### src/rtl/led_pattern_gen.sv
// Parametrised LED pattern sequencer: a prescaler produces a step tick and the
// LED register advances by rotate, bounce, binary count or blink on each tick.
module led_pattern_gen #(
    parameter int unsigned WIDTH = 8,
    parameter int unsigned DIV   = 25000000
) (
    input  logic             iCLK,
    input  logic             iRST,
    input  logic             iEN,
    input  logic [1:0]       iMODE,
    output logic [WIDTH-1:0] oLED,
    output logic             oTICK
);

    typedef enum logic [1:0] {
        MODE_ROTATE = 2'b00,
        MODE_BOUNCE = 2'b01,
        MODE_COUNT  = 2'b10,
        MODE_BLINK  = 2'b11
    } mode_e;

    typedef enum logic {
        DIR_LEFT  = 1'b0,
        DIR_RIGHT = 1'b1
    } dir_e;

    localparam logic [31:0] DIV_M1 = 32'(DIV - 1);

    mode_e            mode_q, mode_d;
    dir_e             dir_q, dir_d;
    logic [31:0]      presc_q, presc_d;
    logic [WIDTH-1:0] led_q, led_d;
    logic             tick_q, tick_d;
    logic             wrap;
    logic             reload;

    assign wrap   = (presc_q == DIV_M1);
    assign reload = (mode_e'(iMODE) != mode_q);

    // NOTE: every always_comb output takes a default first so no path leaves a latch.
    always_comb begin
        mode_d  = mode_q;
        dir_d   = dir_q;
        presc_d = presc_q;
        led_d   = led_q;
        tick_d  = 1'b0;

        if (reload) begin
            // Mode change wins over a due step: restart from the new mode's seed.
            mode_d  = mode_e'(iMODE);
            dir_d   = DIR_LEFT;
            presc_d = '0;
            unique case (mode_e'(iMODE))
                MODE_ROTATE: led_d = WIDTH'(1);
                MODE_BOUNCE: led_d = WIDTH'(1);
                MODE_COUNT:  led_d = '0;
                MODE_BLINK:  led_d = '1;
                default:     led_d = WIDTH'(1);
            endcase
        end else if (iEN) begin
            if (wrap) begin
                presc_d = '0;
                tick_d  = 1'b1;
                unique case (mode_q)
                    MODE_ROTATE: led_d = {led_q[WIDTH-2:0], led_q[WIDTH-1]};
                    MODE_BOUNCE: begin
                        if (dir_q == DIR_LEFT) begin
                            if (led_q[WIDTH-1]) begin
                                dir_d = DIR_RIGHT;
                                led_d = led_q >> 1;
                            end else begin
                                led_d = led_q << 1;
                            end
                        end else begin
                            if (led_q[0]) begin
                                dir_d = DIR_LEFT;
                                led_d = led_q << 1;
                            end else begin
                                led_d = led_q >> 1;
                            end
                        end
                    end
                    MODE_COUNT:  led_d = led_q + WIDTH'(1);
                    MODE_BLINK:  led_d = ~led_q;
                    default:     led_d = led_q;
                endcase
            end else begin
                presc_d = presc_q + 32'd1;
            end
        end
    end

    // NOTE: sequential state uses non-blocking assignments only.
    always_ff @(posedge iCLK or posedge iRST) begin
        if (iRST) begin
            mode_q  <= MODE_ROTATE;
            dir_q   <= DIR_LEFT;
            presc_q <= '0;
            led_q   <= WIDTH'(1);
            tick_q  <= 1'b0;
        end else begin
            mode_q  <= mode_d;
            dir_q   <= dir_d;
            presc_q <= presc_d;
            led_q   <= led_d;
            tick_q  <= tick_d;
        end
    end

    assign oLED  = led_q;
    assign oTICK = tick_q;

endmodule

### config.mk
export PLATFORM = asap7
export DESIGN_NAME = led_pattern_gen
export DESIGN_NICKNAME = d
export VERILOG_FILES = /design/src/rtl/led_pattern_gen.sv
export SDC_FILE = /design/constraint.sdc
export NUM_CORES = 1
export LEC_CHECK = 0
export ABC_AREA = 1
export BUFFER_PORTS_ARGS = -buffer_cell BUFx2_ASAP7_75t_R
export CORE_MARGIN = 1.2
export CORE_UTILIZATION = 35
export CORNER = WC
export DETAILED_ROUTE_END_ITERATION = 8
export PLACE_DENSITY = 0.53
export SYNTH_ARGS = -nofsm -noshare
export SYNTH_HDL_FRONTEND = slang
export SYNTH_SLANG_ARGS = --single-unit
### constraint.sdc
# times in ps, capacitances in fF
create_clock -name iCLK -period 1000 [get_ports iCLK]
set_input_delay 200 -clock iCLK [delete_from_list [all_inputs] [get_ports iCLK]]
set_output_delay 200 -clock iCLK [all_outputs]
set_load 1 [all_outputs]
; ---- Yosys cells after proc, flatten, opt, wreduce, memory -nomap -nowiden
; Index checks and enable logic that the tools add are counted.
[op_classes]
add_sub_neg = 2
eq_ne = 8
muxes = 21
bitwise_logic = 1
n_reduce_logical = 8
[op_table]
columns = operator, count
row1 = $mux W32, 3
row2 = $mux W8, 6
row3 = $add A32 B1 Y32 const B, 1
row4 = $eq A32 B25 Y1 const B, 1
row5 = $pmux W8 S4, 1
row6 = $pmux W8 S3, 1
row7 = $mux W1, 10
row8 = $add A8 B1 Y8 const B, 1
row9 = $eq A2 B2 Y1 const B, 4
row10 = $not A8 Y8, 1
row11 = $reduce_bool A2 Y1, 3
row12 = $eq A2 B1 Y1 const B, 2
row13 = $logic_not A2 Y1, 2
row14 = $reduce_and A3 Y1, 1
row15 = $ne A2 B2 Y1, 1
row16 = $reduce_and A2 Y1, 1
row17 = $reduce_or A2 Y1, 1
[word_totals]
ff_bits = 44
inputBits = 5
output_inout_bits = 9
word_cells = 45

; ---- Longest topological paths before layout
; Gate-level depths: netlist of run 1.
[logic_depth]
word_depth = 6
ltp_mapped = 10
mapped_depth_nobuf = 9

; ---- Worst setup path after synthesis of run 1
; No wires, ideal clock.
[synth_timing]
kind = input-to-reg
startpoint = input port iMODE[1]
endpoint = register led_q[7], in the netlist oLED[7]
setup_time_ps = 39.1
arrival_time_ps = 502.2
t_required_ps = 960.9
path_slack_ps = 458.7
cell_stages = 8
n_path_buf = 2
path_cell_list = XOR2x2 NAND2x2 NOR2x2 BUFx6f AOI21x1 BUFx6f NOR2x1 AOI21x1
[synth_via]
elab_chain_len = 4
word_cells_on_any_way = 11
cone_classes = eq/ne (4) / mux (2) / reduce/logical (5)
[synth_lines]
columns = element, line
row1 = start: declaration, 10  ; input logic [1:0] iMODE,
row2 = $eq A2 B1 Y1 or $logic_not A2 Y1 (tied branches), 53  ; unique case (mode_e'(iMODE))
row3 = $reduce_or A2 Y1 (no line), --
row4 = $pmux W8 S3, 53
row5 = $mux W8, 48  ; if (reload) begin
row6 = end signal: assignment, 105  ; led_q <= led_d;
row7 = end: declaration, 32  ; logic [WIDTH-1:0] led_q, led_d;
; Parallel ways exist; a longest one is shown, timed or not.
; A chain may end at the register's enable or synchronous reset.

; ---- Worst setup path after layout of run 1
[layout_timing]
startpoint = register mode_q[1]
endpoint = register presc_q[20]
[layout_via]
elab_chain_len = 2
word_cells_on_any_way = 3
cone_classes = eq/ne (1) / mux (1) / reduce/logical (1)
[layout_lines]
columns = element, line
row1 = start: declaration, 29  ; mode_e mode_q, mode_d;
row2 = start signal: assignment, 102  ; mode_q <= mode_d;
row3 = $ne A2 B2 Y1 (*), 38  ; assign reload = (mode_e'(iMODE) != mode_q);
row4 = $mux W32 or $reduce_bool A2 Y1 (tied branches), --
row5 = end signal: assignment, 104  ; presc_q <= presc_d;
row6 = end: declaration, 31  ; logic [31:0] presc_q, presc_d;
; Mark *: on every way between the ends. The rest lies on a longest branch, timed or not.

==> run summary, run 1 <==
### Clock network
* **number of sinks handled by clock tree synthesis** 44
* **root buffer selected by CTS** BUFx4
* **clk slew on worst S/H paths** 40 ps
* **worst skew pair latency** 88 ps
* **number of gates resized after CTS** 0
* **CTS Buf Count** 5
* **cts-stage hold buffer count** 0
* **buffer depth of the longest clock path** 2
* **Setup Buffers After CTS** 0
* **CTS tree** done
* **total number of H-tree levels** 2

### Synth
* **Netlist cell types** 25
* **count of mapped cells out of synthesis** 454
* **Synth top area share** 0.307
* **post-synthesis area per instance** 0.120 µm²
* **post-synthesis register bit count** 44
* **Yosys Warn Count** 1
* **biggest area consumer among synthesized cells** DFFASRHQNx1
* **biggest area contributors in the synthesized netlist** DFFASRHQNx1 (31%), NOR2x1 (14%), NAND2x1 (13%)
* **post-synthesis instance area** 54.4 µm²
* **register area share after synthesis** 0.307

### Finish
* **fraction of layout instances using a drive strength above 1** 0.127
* **commonest cells after routing, fill and taps aside** NOR2x1 (84), NAND2x1 (81), INVx1 (59), DFFASRHQNx1 (44), TIEHIx1 (44)
* **most common cell after layout, fill and taps aside** NOR2x1
* **number of fillers in the final layout** 783
* **Layout Nets** 509
* **number of antenna cells inserted** 0
* **area growth from synthesis to layout** 9.50%
* **area of the multi-input gates** 33.6 µm²
* **area taken by flip-flops and latches** 16.7 µm²

### Global route
* **largest net degree at the start of global routing** 29
* **M4 global-route usage** 0.0197
* **global route hottest layer** M2
* **M3 Usage GRT** 0.131
* **global route overflow** 0
* **overall routing resource usage** 0.0637
* **M2 layer usage reported by global route** 0.145
* **global-route wire length before repair** 1820 µm
* **number of global-route vias before repair** 3608

### Critical path
* **Crit path required time** 1084 ps
* **Worst Setup SP** mode_q[1]
* **critical path type** reg2reg
* **R2R setup slack** 360 ps
* **number of cells traversed by the worst register-to-register path** 6
* **maximum fanout along the worst path** 19
* **arrival time reported for the critical path endpoint** 724 ps
* **Reg2Reg Capture Point** presc_q[20]
* **worst flop-to-flop path startpoint** mode_q[1]
* **type of element capturing the critical path** flop
* **kind of start point of the critical path** flop

### Outcome
* **outcome** completed

### Power
* **Static Leak** 536 nW
* **total power consumption of the routed design** 0.0829 mW
* **worst vdd ir** 0.000591 V
* **Pwr per Cell Area** 1390 nW/µm²

### Die
* **Core Footprint** 150 µm²
* **ports placed on the boundary** 14
* **effective utilization at floorplan** 0.362
* **area of the die** 221 µm²
* **floorplan die height** 14.9 µm
* **horizontal die dimension** 14.9 µm
* **number of rows created at floorplan** 45

### Hold path
* **worst hold path stage count** 1
* **type of the most critical hold path** reg2reg
* **worst hold path startpoint** presc_q[3]
* **Endpoint, Worst Hold** presc_q[3]

### Drt
* **Wirelength per Cell** 1.89 µm
* **remaining routing DRC violations** 0
* **detailed-route wire length** 1130 µm
* **post-detailed-route count of antenna-violating nets** 0
* **M3 WL post-DR** 560 µm
* **detailed-route vias per instance** 6.42
* **detailed-route via count** 3822
* **Iter 0 DRT Violations** 73
* **DRT Pass-1 Iters** 4
* **detailed-routed wire length on M4** 75 µm
* **routed length on M2** 472 µm

### Timing
* **total count of hold-check failures in the final report** 0
* **transition time at the pin with the least slew margin** 219 ps
* **f_max** 1560 MHz
* **Slew HR** 0.315
* **RSZ-0062 raised after global routing** false
* **Final Hold Slack** 84.9 ps
* **clock skew** 8.30 ps
* **count of final setup violators** 0
* **fin crit share** 0.640
* **final slew viol count** 0
* **final period demand of the worst path** 640 ps
* **final setup TNS** 0 ps

### Placed design
* **gp weighted congestion** 0.548
* **number of input and output port buffers inserted** 13
* **post-DP HPWL** 875 µm

### Run
* **Max Cap Viol** 0

## power breakdown
part / total [mW] / switching, mW / internal (mW)
Combinational: 0.0273 / 0.0174 / 0.00942
Clock: 0.0255 / 0.0141 / 0.0114
Sequential: 0.0301 / 0.00269 / 0.0274
## kinds of logic (layout without fill, tap and decap cells)
logic type | after synthesis | in the layout | share of synthesized area
AOI/OAI and AO/OA | 79 | 79 | 0.166
and+or+nand+nor | 248 | 248 | 0.435
DFF | 44 | 44 | 0.307
other | 1 | 44 | 0.000805
xor gates and xnor gates | 6 | 6 | 0.0177
buffers and inverters | 76 | 84 | 0.0738
## state kept, by name (all words and copies together), names as in the netlist
name,count
dir_q,1
oTICK,1
mode_q,2
presc_q,32
oLED,8
## through the flow
step / instance area (µm²) / utilization / instances / setup slack (ps)
2_1_floorplan: 56.2 / - / 497 / 459
3_3_place_gp: 58.7 / 0.390 / 587 / 293
3_5_place_dp: 58.7 / 0.390 / 587 / 282
4_1_cts: 59.5 / 0.396 / 595 / 348
5_1_grt: 59.5 / 0.396 / 595 / 325
6_report: 59.5 / 0.396 / 595 / 360
## worst max path at each step
stage                  endpoint  slack, ps  depth (start not counted)
CTS                 presc_q[20]        348                          6
finish              presc_q[20]        360                          6
detailed placement  presc_q[14]        282                          7
global route        presc_q[14]        325                          6
global placement    presc_q[14]        293                          7
floorplan               oLED[7]        459                          8
## cells in the mapped netlist
| master | n |
|---|---|
| NOR2x1 | 84 |
| NAND2x1 | 81 |
| INVx1 | 60 |
| DFFASRHQNx1 | 44 |
| OAI21x1 | 28 |
| AND3x1 | 22 |
| AOI21x1 | 22 |
| AND2x2 | 14 |
| NAND3x1 | 14 |
| OA21x2 | 14 |
| BUFx2 | 13 |
| AND4x1 | 11 |
| OR3x1 | 10 |
| AO21x1 | 8 |
| NOR3x1 | 8 |
| XOR2x2 | 6 |
| AOI211x1 | 3 |
| BUFx6f | 3 |
| AO22x1 | 2 |
| NAND2x2 | 2 |
| NOR2x2 | 1 |
| OA211x2 | 1 |
| OA22x2 | 1 |
| OR4x1 | 1 |
| TIEHIx1 | 1 |
## worst max-delay path, stage by stage, from the launching register on
cell and delay (ps):
DFFASRHQNx1 154, XOR2x2 67, NAND2x2 83, NOR2x2 87, AOI21x1 126, BUFx2 85, NOR2x1 27
## per-layer routing
layer	part of all wire	up-vias
M1	-	1504
M2	0.42	2170
M3	0.50	133
M4	0.067	15
M5	0.015	0
M6	0	0
M7	0	-
## layout make-up
class                      count  share of cell area
timing repair buffer          16              0.0196
tap                           90              0.0441
sequential                    44               0.280
clock buffer                   7              0.0132
multi-input combinational    333               0.565
tie                           44              0.0323
inverter                      60              0.0443
clock inverter                 1             0.00122
(Power assumes the default switching activity.)
==> run 2: changes to the inputs <==
--- a/config.mk
+++ b/config.mk
@@ -5,13 +5,13 @@
 export SDC_FILE = /design/constraint.sdc
 export NUM_CORES = 1
 export LEC_CHECK = 0
-export ABC_AREA = 1
+export ABC_AREA = 0
 export BUFFER_PORTS_ARGS = -buffer_cell BUFx2_ASAP7_75t_R
 export CORE_MARGIN = 1.2
 export CORE_UTILIZATION = 35
 export CORNER = WC
 export DETAILED_ROUTE_END_ITERATION = 8
-export PLACE_DENSITY = 0.53
+export PLACE_DENSITY = 0.54
 export SYNTH_ARGS = -nofsm -noshare
 export SYNTH_HDL_FRONTEND = slang
 export SYNTH_SLANG_ARGS = --single-unit
==> constraint.sdc (replaced) <==
# times in ps, capacitances in fF
create_clock -name iCLK -period 628 [get_ports iCLK]
set_input_delay 125.6 -clock iCLK [delete_from_list [all_inputs] [get_ports iCLK]]
set_output_delay 125.6 -clock iCLK [all_outputs]
set_load 1 [all_outputs]
==> run 2 against run 1 <==
Compared with the run above:
- worst hold slack worse by 33 ps
- global-route usage decreased by 0.65 points
- synthesized cell count decreased by 33%
- design area down 20%
- clock power increased by 52%
- first-iteration DRC count is 22% higher
- critical path depth unchanged
- via count shrank 22%
- die area shrank 19%
- fmax grew 16%
- worst setup slack got worse by 290 ps
- critical path type unchanged
- largest cell class unchanged
- highest routed layer unchanged
==> run summary, run 2 <==
### Synth
* **Synth top area share** 0.396, +0.0891
* **biggest area contributors in the synthesized netlist** DFFASRHQNx1 (40%), OR3x1 (5.6%), AND3x1 (4.8%)
* **register area share after synthesis** 0.396, +0.0891
* **Netlist cell types** 35, +40%
* **complex-gate fraction of the synthesized area** 0.155, -0.0110
* **dominant combinational cell family by area after synthesis** simple AND/OR/NAND/NOR gates
* **share of synthesized cell area in full adder, half adder and majority cells** 0, unchanged
* **parity-gate share of the synthesized area counting xor and xnor cells** 0.0692, +0.0515
* **count of mapped cells out of synthesis** 303, -33%
* **most common cell in the synthesized netlist** DFFASRHQNx1
* **post-synthesis instance area** 42.1 µm², -23%
* **Main synth FF type** DFFASRHQNx1
* **post-synthesis area per instance** 0.139 µm², +16%
* **biggest area consumer among synthesized cells** DFFASRHQNx1
* **Yosys Warn Count** 1, unchanged
* **post-synthesis register bit count** 44, unchanged
* **top cells by count, synth** DFFASRHQNx1 (44), OR3x1 (27), INVx1 (24)
* **post-synthesis share of cell area spent on and, or, nand and nor gates** 0.326, -0.109
* **share of synthesized flip-flops with an asynchronous set or reset** 1.00, unchanged

### Critical path
* **maximum fanout along the worst path** 8, -11
* **worst-path cell chain** OR4x2 > OR3x2 > OR4x1 > OR4x1 > XOR2x2 > AND2x4
* **type of element capturing the critical path** flop
* **Crit path required time** 683 ps, -402 ps
* **critical path type** reg2reg
* **crit-path most repeated cell** OR4x1
* **R2R setup slack** 75 ps, -285 ps
* **kind of start point of the critical path** flop
* **worst flop-to-flop path startpoint** presc_q[0]
* **number of cells traversed by the worst register-to-register path** 6, unchanged
* **CP max stage delay** 117 ps, -37 ps
* **worst-path cell with the longest stage delay** DFFASRHQNx1
* **arrival time reported for the critical path endpoint** 607 ps, -116 ps
* **cell class contributing the biggest share of worst-path delay** simple AND/OR/NAND/NOR gates
* **buffer and inverter count on the worst path** 0, -1
* **Reg2Reg Capture Point** presc_q[21]

### Timing
* **total count of hold-check failures in the final report** 0, unchanged
* **RSZ-0062 raised after global routing** false
* **transition time at the pin with the least slew margin** 233 ps, +14.2 ps
* **f_max** 1810 MHz, +16%
* **Slew HR** 0.270, -0.0443
* **count of final setup violators** 0, unchanged
* **fin crit share** 0.880, +0.241
* **clock skew** 6.84 ps, -1.45 ps
* **final period demand of the worst path** 553 ps, -86.9 ps
* **final slew viol count** 0, unchanged
* **final setup TNS** 0 ps, unchanged

### Global route
* **overall routing resource usage** 0.0572, -0.00651
* **number of global-route vias before repair** 2666, -26%
* **global route overflow** 0, unchanged
* **largest net degree at the start of global routing** 33, +14%
* **global-route wire length before repair** 1350 µm, -26%

### Power
* **Internal Dissipation** 0.0758 mW, +57%
* **Sw Ratio** 0.359, -0.0527
* **Static Leak** 461 nW, -14%
* **Pwr per Cell Area** 2500 nW/µm², +80%
* **total power consumption of the routed design** 0.119 mW, +44%
* **Clock power frac** 0.326, +0.018
* **register share of total power** 0.388, +0.025
* **combinational group share of total power** 0.286, -0.043
* **worst vdd ir** 0.000956 V, +62%
* **switching power** 0.0428 mW, +25%

### Drt
* **detailed-route vias per instance** 6.79, +5.7%
* **DRT Pass-1 Iters** 4, unchanged
* **detailed-route via count** 2981, -22%
* **post-detailed-route count of antenna-violating nets** 0, unchanged
* **detailed-route wire length** 819 µm, -27%
* **Wirelength per Cell** 1.87 µm, -1.4%
* **remaining routing DRC violations** 0, unchanged
* **M3 WL post-DR** 384 µm, -31%
* **routed length on M2** 371 µm, -21%
* **detailed-routed wire length on M4** 46 µm, -39%
* **Iter 0 DRT Violations** 89, +22%

### Finish
* **number of antenna cells inserted** 0, unchanged
* **number of fillers in the final layout** 629, -20%
* **fraction of layout instances using a drive strength above 1** 0.292, +0.166
* **commonest cells after routing, fill and taps aside** DFFASRHQNx1 (44), TIEHIx1 (44), OR3x1 (27), INVx1 (23), AND3x1 (23)
* **area growth from synthesis to layout** 13.0%
* **largest register by flop count** presc_q
* **Layout Nets** 363, -29%
* **filler-free cell count of the finished design** 439, -26%
* **number of flip-flops in the largest register** 32, unchanged

### Clock network
* **clk slew on worst S/H paths** 35 ps, -5 ps
* **number of gates resized after CTS** 0, unchanged
* **root buffer selected by CTS** BUFx4
* **cts-stage hold buffer count** 0, unchanged
* **CTS Buf Count** 5, unchanged
* **total number of H-tree levels** 2, unchanged
* **Setup Buffers After CTS** 0, unchanged
* **number of sinks handled by clock tree synthesis** 44, unchanged
* **worst skew pair latency** 82 ps, -6 ps
* **CTS tree** done
* **buffer depth of the longest clock path** 2, unchanged

### Placed design
* **gp weighted congestion** 0.557, +1.6%
* **post-DP HPWL** 585 µm, -33%
* **number of input and output port buffers inserted** 13, unchanged
* **number of placed instances with taps included** 431, -27%

### Run
* **Max Cap Viol** 0, unchanged

### Die
* **ports placed on the boundary** 14, unchanged
* **floorplan die height** 13.4 µm, -10%
* **number of rows created at floorplan** 40, -11%
* **Core Footprint** 118 µm², -22%
* **area of the die** 179 µm², -19%
* **effective utilization at floorplan** 0.358, -0.00421
* **horizontal die dimension** 13.4 µm, -10%

### Hold path
* **worst hold path startpoint** iMODE[1]
* **worst hold path stage count** 1, unchanged
* **Endpoint, Worst Hold** mode_q[1]
* **type of the most critical hold path** in2reg

### Outcome
* **outcome** completed

## run 2: cell count changes after synthesis, sizes merged, moves of 16 or more
cell   previous run  this run
AOI21            22         5
OAI21            28        12
NAND2            83        19
INV              60        24
OR4               1        22
NOR2             85         9
OR3              10        29
## run 2: cell type report
class	instances	area (µm²)	area share
clock buffer	7	0.787	0.0165
clock inverter	1	0.0729	0.00153
inverter	24	1.06	0.0224
multi-input combinational	218	23.2	0.487
sequential	44	16.7	0.350
tap	80	2.33	0.0490
tie	44	1.92	0.0404
timing repair buffer	21	1.55	0.0325
## run 2: logic make-up after synthesis
| logic type | after synthesis |
|---|---|
| simple gates | 145 |
| flops | 44 |
| compound gates | 55 |
| buf+inv | 40 |
| other cells | 1 |
| xor+xnor | 18 |
## run 2: how the worst max path moves through the flow
stage          slack (ps)  cells after the start          end  startpoint
5_1_grt                58                      6  presc_q[21]  presc_q[0]
3_5_place_dp           80                      6  presc_q[21]  presc_q[0]
6_report               75                      6  presc_q[21]  presc_q[0]
2_1_floorplan          99                      6  presc_q[21]  presc_q[0]
4_1_cts                75                      6  presc_q[21]  presc_q[0]
3_3_place_gp           83                      6  presc_q[21]  presc_q[0]
## run 2: worst reg2reg max path: cells and delay by family, from the launching register on
family           cells  stage delay [ps]
XOR/XNOR             1               56
flip-flops           1              117
AND/OR/NAND/NOR      5              355
## run 2: power by group through the flow
stage	logic (mW)	clock network (mW)	registers, mW
floorplan	0.0299	0	0.0456
global placement	0.0340	0	0.0474
detailed placement	0.0341	0	0.0474
CTS	0.0342	0.0400	0.0462
global route	0.0362	0.0420	0.0466
finish	0.0341	0.0388	0.0462
## run 2: metrics by stage
stage / hold slack, ps / utilization / worst slack (ps) / cell area, µm²
after floorplan: 85.9 / - / 99.0 / 44.0
after global placement: 91.0 / 0.397 / 83.2 / 46.7
after detailed placement: 91.7 / 0.397 / 80.3 / 46.7
after CTS: 49.6 / 0.404 / 75.2 / 47.6
after global routing: 47.1 / 0.404 / 58.3 / 47.6
final: 51.6 / 0.404 / 75.2 / 47.6
## run 2: routing by layer
layer | share of wire | track usage
M3 | 0.47 | 0.109
M7 | 0 | 0
M4 | 0.056 | 0.0128
M5 | 0.020 | 0.0134
M6 | 0 | 0
M2 | 0.45 | 0.145
